File: src/rtl/mux_pkg.sv
// Shared types and channel constants for the 2:1 stream merge.
// Round-robin arbitration is selected by defining MUX_RR_EN; otherwise channel 0 has fixed priority.
package mux_pkg;

    typedef enum logic {OUT_EMPTY, OUT_FULL} out_state_t;

    localparam logic CH0 = 1'b0;
    localparam logic CH1 = 1'b1;

    function automatic logic other_channel(input logic ch);
        return ~ch;
    endfunction

endpackage

File: src/rtl/mux_2_1_arbiter_grant.sv
// Combinational grant logic for the 2:1 stream merge.
// A channel's grant never looks at its own valid, only at the competitor's valid and the pointer.
module mux_2_1_arbiter_grant
    import mux_pkg::*;
(
    input  logic [1:0] valid,
    input  logic       pointer,
    input  logic       enable,
    input  logic       can_load,
    output logic [1:0] grant
);

    logic active;

    // A channel loses only when the other channel is also requesting and the pointer favours it.
    always_comb begin
        active   = enable & can_load;
        grant[0] = active & (~valid[1] | (pointer == CH0));
        grant[1] = active & (~valid[0] | (pointer == CH1));
    end

endmodule

File: src/rtl/mux_2_1_stream_arbiter.sv
// Merges two valid/ready sources into one registered valid/ready sink, tagging each word with its source.
// Define MUX_RR_EN for round-robin arbitration; the default build uses fixed priority to channel 0.
module mux_2_1_stream_arbiter
    import mux_pkg::*;
#(
    parameter int DATA_WIDTH = 8
) (
    input  logic                  Clock_In,
    input  logic                  Reset_In,
    input  logic                  Enable_In,
    input  logic [DATA_WIDTH-1:0] Data_0_In,
    input  logic                  Valid_0_In,
    output logic                  Ready_0_Out,
    input  logic [DATA_WIDTH-1:0] Data_1_In,
    input  logic                  Valid_1_In,
    output logic                  Ready_1_Out,
    output logic [DATA_WIDTH-1:0] Data_Out,
    output logic                  Select_Out,
    output logic                  Valid_Out,
    input  logic                  Ready_In
);

    out_state_t            state;
    logic [DATA_WIDTH-1:0] data_q;
    logic                  select_q;
    logic                  valid_q;
    logic                  pointer;
    logic                  can_load;
    logic [1:0]            grant;
    logic [1:0]            transfer;
    logic                  load;
    logic                  load_sel;

    assign can_load = ~valid_q | Ready_In;

    mux_2_1_arbiter_grant u_grant (
        .valid    ({Valid_1_In, Valid_0_In}),
        .pointer  (pointer),
        .enable   (Enable_In),
        .can_load (can_load),
        .grant    (grant)
    );

    // Ready is forced low during reset so no source sees a handshake that cannot land.
    always_comb begin
        Ready_0_Out = grant[0] & ~Reset_In;
        Ready_1_Out = grant[1] & ~Reset_In;
        transfer    = {Valid_1_In & Ready_1_Out, Valid_0_In & Ready_0_Out};
        load        = |transfer;
        load_sel    = transfer[1] ? CH1 : CH0;
    end

    // Output register FSM: a load always wins over a drain, so drain+load swaps words with no bubble.
    always_ff @(posedge Clock_In or posedge Reset_In) begin
        if (Reset_In) begin
            state    <= OUT_EMPTY;
            data_q   <= '0;
            select_q <= CH0;
            valid_q  <= 1'b0;
            pointer  <= CH0;
        end else begin
            case (state)
                OUT_EMPTY: begin
                    if (load) begin
                        state    <= OUT_FULL;
                        data_q   <= load_sel ? Data_1_In : Data_0_In;
                        select_q <= load_sel;
                        valid_q  <= 1'b1;
                    end
                end
                OUT_FULL: begin
                    if (load) begin
                        data_q   <= load_sel ? Data_1_In : Data_0_In;
                        select_q <= load_sel;
                    end else if (Ready_In) begin
                        state   <= OUT_EMPTY;
                        valid_q <= 1'b0;
                    end
                end
                default: begin
                    state   <= OUT_EMPTY;
                    valid_q <= 1'b0;
                end
            endcase

            if (load) begin
`ifdef MUX_RR_EN
                pointer <= other_channel(load_sel);
`else
                pointer <= CH0;
`endif
            end
        end
    end

    assign Data_Out   = data_q;
    assign Select_Out = select_q;
    assign Valid_Out  = valid_q;

endmodule

File: config.mk
export PLATFORM = ihp-sg13g2
export DESIGN_NAME = mux_2_1_stream_arbiter
export DESIGN_NICKNAME = d
export VERILOG_FILES = /design/src/rtl/mux_pkg.sv /design/src/rtl/mux_2_1_arbiter_grant.sv /design/src/rtl/mux_2_1_stream_arbiter.sv
export SDC_FILE = /design/constraint.sdc
export NUM_CORES = 1
export LEC_CHECK = 0
export BUFFER_PORTS_ARGS = -buffer_cell sg13g2_buf_4
export CAP_MARGIN = 30
export CORE_AREA = 18 18 81 84
export CTS_BUF_LIST = sg13g2_buf_8
export CTS_CLUSTER_SIZE = 6
export DETAILED_ROUTE_END_ITERATION = 10
export DIE_AREA = 0 0 99 102
export PLACE_DENSITY = 0.49
export SYNTH_ARGS = -nofsm -noshare
export SYNTH_HDL_FRONTEND = slang
export SYNTH_SLANG_ARGS = --single-unit
File: constraint.sdc
create_clock -name Clock_In -period 1.25 [get_ports Clock_In]
set_clock_uncertainty 0.05 [all_clocks]
set_input_delay 0.1875 -clock Clock_In [delete_from_list [all_inputs] [get_ports Clock_In]]
set_output_delay 0.1875 -clock Clock_In [all_outputs]
set_load 0.02 [all_outputs]
==> results.yml, run 1 <==
worst_setup_path:
  worst-path-max-fanout: 4
  crit_arrival_ns: 0.75
  cp.required_ns: 1.01
  critPathKind: "reg -> out"
  start_kind: "flop"
  cp-end-kind: "primary output"
final_layout:
  finalNetCount: 108
  drive_gt1_frac: 0.4588
  area_growth_pct: 55.50
  final_cell_mix: "33 x buf_4, 16 x mux2_1, 11 x dfrbpq_1"
  layout_commonest_cell: "buf_4"
  fill_cells: 253
  n_antenna_cell: 0
drt:
  wl_mm: 2.203
  drc: 0
  via_per_inst: 5.318
  firstDrtPassIters: 4
  drt_iter0_markers: 8
  vias: 452
  route.metal3.wl_mm: 1.212
  metal4_length_um: 37
  wl_per_cell_um: 25.92
  ant_nets: 0
  drt-metal2-wl_um: 953
timing:
  fmax_mhz: 1015
  grt_setup_unrepaired: "false"
  finalHoldViolCount: 0
  finalSetupTns_ns: 0
  fin_crit_ns: 0.9856
  max-slew-margin-rel: 0.9124
  finalSetupViolations: 0
  finalCritPeriodShare: 0.7885
  tightest_slew_ns: 0.2196
  timing.final.max_slew_violations: 0
  drv_fanout: 0
  holdWs_ns: 0.1679
cts:
  cts_hold_buf: 0
  cts_resized: 0
  cts_num_sinks: 11
  cts_made_buffers: 3
  root_buffer: "buf_8"
  clk_pin_slew_ns: 0.03
  cts_max_path_buffers: 2
  clock_latency_ns: 0.12
  cts_setup_buffers: 0
  cts_htree_levels: 1
  cts_tree: "built"
placement:
  port-buffer-count: 33
  gp_congestion: 0.4961
  hpwl_mm: 1.815
global_routing:
  grt_first_pass_wirelength_mm: 3.319
  grt_usage: 0.03191
  antenna_found_initial: 0
  grt_pass1_vias: 495
  grt-ovfl-total: 0
  grt_max_degree: 9
floorplan:
  initial_core_util: 0.2511
  core_region_area_um2: 4010
  die_y_um: 102
  rows: 17
  die_area_um2: 10100
  pin_count: 34
  tap_cells: 0
  die_w_um: 99
power:
  power_density_nw_per_um2: 794.9
  power.leakage_uw: 0.1658
  ir_drop_v: 0.006788
  finalPower_uw: 1245
yosys:
  synth_area_um2: 1007
  ys_warn_count: 1
  ys_seq_elements: 11
  synth_cell_types: 13
  avgSynthCellArea_um2: 21.89
  synth_cells: 46
  syn-num-nets: 68
  ys_seq_area_frac: 0.5352
outcome:
  status: "complete, no violations"
hold_path:
  hp-class: "in -> reg"
flow_run:
  drv_cap: 0
-- path summary, 6_finish.rpt --
check | from | endpoint | slack [ns] | cells after the start
setup reg to reg | Valid_Out | Data_Out[4] | 0.35 | 4
hold / removal | Ready_In | state | 0.17 | 2
min in group asynchronous | Reset_In | Valid_Out | 0.40 | 2
max in group asynchronous | Reset_In | Data_Out[6] | 0.57 | 3
hold reg to reg | Select_Out | Select_Out | 0.24 | 2
setup / recovery | Valid_Out | Ready_1_Out | 0.26 | 4
-- per-stage QoR --
stage / utilization / instance area (um^2) / std cells / setup WS [ns]
floorplan: - / 1007 / 46 / 0.3306
detailed placement: 0.3715 / 1490 / 81 / 0.2638
CTS: 0.3905 / 1566 / 85 / 0.2478
finish: 0.3905 / 1566 / 85 / 0.2644
global placement: 0.3715 / 1490 / 81 / 0.2649
global route: 0.3905 / 1566 / 85 / 0.1694
-- power by group --
part | switching (uW) | internal, uW
sequential | 34.7 | 611
clock | 89.4 | 179
combinational | 132 | 198
-- sequential cells by signal (all words and copies together), names as in the netlist --
name / count
Data_Out: 8
Select_Out: 1
Valid_Out: 1
state: 1
-- critical path, stage by stage, from the launching register on --
cell	delay, ns
dfrbpq_1	0.19
nand2b_1	0.08
and2_1	0.13
nor2b_1	0.11
buf_4	0.11
-- routing by layer --
| layer | share of wire | global-route usage | vias to the layer above |
|---|---|---|---|
| Metal5 | 0 | 0 | - |
| Metal4 | 0.017 | 0 | 0 |
| Metal2 | 0.43 | 0.06911 | 195 |
| Metal1 | - | - | 247 |
| Metal3 | 0.55 | 0.05909 | 10 |
-- cell families (layout without fill, tap and decap cells) --
family                 count (synthesis)  in the layout  synth area share
AOI/OAI and AO/OA                      3              3           0.03056
DFF                                   11             11            0.5352
buffers and inverters                  6             45           0.05045
muxes                                 16             16            0.2883
and+or+nand+nor                       10             10           0.09550
-- final cells by class --
class	count	area, um^2	share of cell area
flip-flops and latches	11	538.9	0.3441
repair buffers	37	511.7	0.3268
multi-input cells	29	417.3	0.2665
clock buffers	3	70.76	0.04519
inverters	4	21.77	0.01390
clock inverters	1	5.443	0.003476
-- cells in the mapped netlist --
cell | number | area [um^2]
nand4_1 | 1 | 10.89
nor2b_1 | 2 | 18.14
nor2b_2 | 1 | 12.70
nand3_1 | 2 | 18.14
or2_1 | 1 | 9.072
inv_1 | 4 | 21.77
a22oi_1 | 2 | 21.70
o21ai_1 | 1 | 9.072
nand2b_1 | 1 | 9.072
and2_1 | 2 | 18.14
buf_4 | 2 | 29.03
mux2_1 | 16 | 290.3
dfrbpq_1 | 11 | 538.9
(Power assumes the default switching activity.)
==> inputs of run 2 (changes only) <==
PLACE_DENSITY = 0.51   (was 0.49)
clock period = 0.8 ns   (was 1.25 ns; I/O delays follow)
==> run 2 against run 1 <==
Net effect: largest power group unchanged; utilization up 3.8 points; non-clock buffer count up 13; register-to-register slack worse by 0.32 ns; the flow now finishes with violations (negative setup slack); clock power up 53%; global-route usage up 0.21 points; sequential share of layout area down 3.0 points; power up 60%.
==> results.yml, run 2 (same netlist as run 1, synthesis figures left out) <==
cts:
  cts_tree: "built"
  cts_made_buffers: 3
  clk_pin_slew_ns: 0.03
  cts_htree_levels: 1
  root_buffer: "buf_8"
  cts_max_path_buffers: 2
  cts_num_sinks: 11
  clock_latency_ns: 0.12
  cts_hold_buf: 0
placement:
  port-buffer-count: 33
  place_area_um2: 1591
  dp.cells: 92
  gp_congestion: 0.5106
  hpwl_mm: 2.006
floorplan:
  die_y_um: 102
  core_region_area_um2: 4010
  initial_core_util: 0.2511
  pin_count: 34
  rows: 17
  die_w_um: 99
  die_area_um2: 10100
  tap_cells: 0
drt:
  wl_per_cell_um: 23.27
  ant_nets: 0
  vias: 484
  firstDrtPassIters: 4
  drt_iter0_markers: 13
  drc: 0
  wl_mm: 2.280
  via_per_inst: 4.939
timing:
  fin_ws_ns: -0.02564
  finalSetupViolations: 1
  timing.final.max_slew_violations: 0
  drv_fanout: 0
  fmax_mhz: 1211
  grt_setup_unrepaired: "true"
  tightest_slew_ns: 0.1409
  fin_crit_ns: 0.8256
  finalCritPeriodShare: 1.032
  max-slew-margin-rel: 0.9438
  finalHoldViolCount: 0
final_layout:
  final_cell_mix: "35 x buf_4, 16 x mux2_1, 10 x dfrbpq_1, 10 x buf_1"
  largest_reg_flops: 8
  layout_commonest_cell: "buf_4"
  post-route-cell-area_um2: 1720
  area_growth_pct: 70.81
  n_antenna_cell: 0
  finalNetCount: 121
  fill_cells: 245
  final_core_util: 0.4290
  drive_gt1_frac: 0.4796
  seqCellArea_um2: 540.7
  layout.cells.non_filler: 98
  multiInputGateArea_um2: 426.4
worst_setup_path:
  cp.required_ns: 0.63
  reg2reg_from: "Valid_Out"
  critPathKind: "reg -> out"
  cp-startpoint: "Valid_Out"
  start_kind: "flop"
  crit_arrival_ns: 0.66
  worst-path-max-fanout: 4
  cp-end-kind: "primary output"
global_routing:
  grt_max_degree: 7
  grt_first_pass_wirelength_mm: 3.650
  grt_usage: 0.03400
  antenna_found_initial: 0
  grt-ovfl-total: 0
  grt_pass1_vias: 572
hold_path:
  hp-class: "in -> reg"
  hp-start: "Ready_In"
power:
  ir_drop_v: 0.003977
  power_density_nw_per_um2: 1158
  power.leakage_uw: 0.1584
flow_run:
  drv_cap: 0
outcome:
  failed_checks: "negative setup slack"
  status: "complete, but fails checks"
run 2: through the flow:
stage	total power, uW	setup WS (ns)	TNS, ns	hold slack, ns
6_report	1991	-0.02564	-0.02564	0.1755
5_1_grt	2087	-0.07532	-0.4441	0.1922
3_5_place_dp	1580	-0.08860	-0.6880	0.2372
4_1_cts	2006	-0.06804	-0.4356	0.1690
2_1_floorplan	1258	-0.002661	-0.02129	0.1488
3_3_place_gp	1582	-0.07878	-0.6168	0.2360
run 2: layout make-up:
type	count	area share
Clock inverter	1	0.003165
Clock buffer	3	0.04114
Sequential cell	11	0.3143
Timing Repair Buffer	50	0.3808
Multi-Input combinational cell	29	0.2479
Inverter	4	0.01266
run 2: timing repair:
item                       in CTS  in global routing
resized for setup               2                  4
pin swaps                       2                  1
hold endpoints to repair        0                  0
setup endpoints to repair      10                 12
setup buffers                   1                  1
run 2: worst max-delay path, stage by stage (launching register included):
cell and delay (ns):
dfrbpq_2 0.18, nand2b_2 0.05, and2_1 0.10, nor2b_2 0.12, buf_8 0.09
run 2: routing by layer:
layer	share of wire	routed length [um]	track usage
Metal2	0.51	1155	0.07757
Metal3	0.49	1117	0.05983
Metal4	0.0026	6	0
Metal5	0	0	0
run 2: power by group:
| part | internal (uW) | total, uW | switching [uW] |
|---|---|---|---|
| clock | 280 | 411 | 131 |
| sequential | 959 | 1010 | 55.3 |
| combinational | 345 | 566 | 221 |
run 2: path summary, 6_finish.rpt:
path                                to  slack [ns]  cells past startpoint
min in group asynchronous   Select_Out        0.29                      3
max reg2reg                Data_Out[5]        0.03                      4
min reg2reg                 Select_Out        0.24                      2
max                        Ready_1_Out       -0.03                      4
min                              state        0.18                      3
max in group asynchronous  Data_Out[4]        0.35                      3
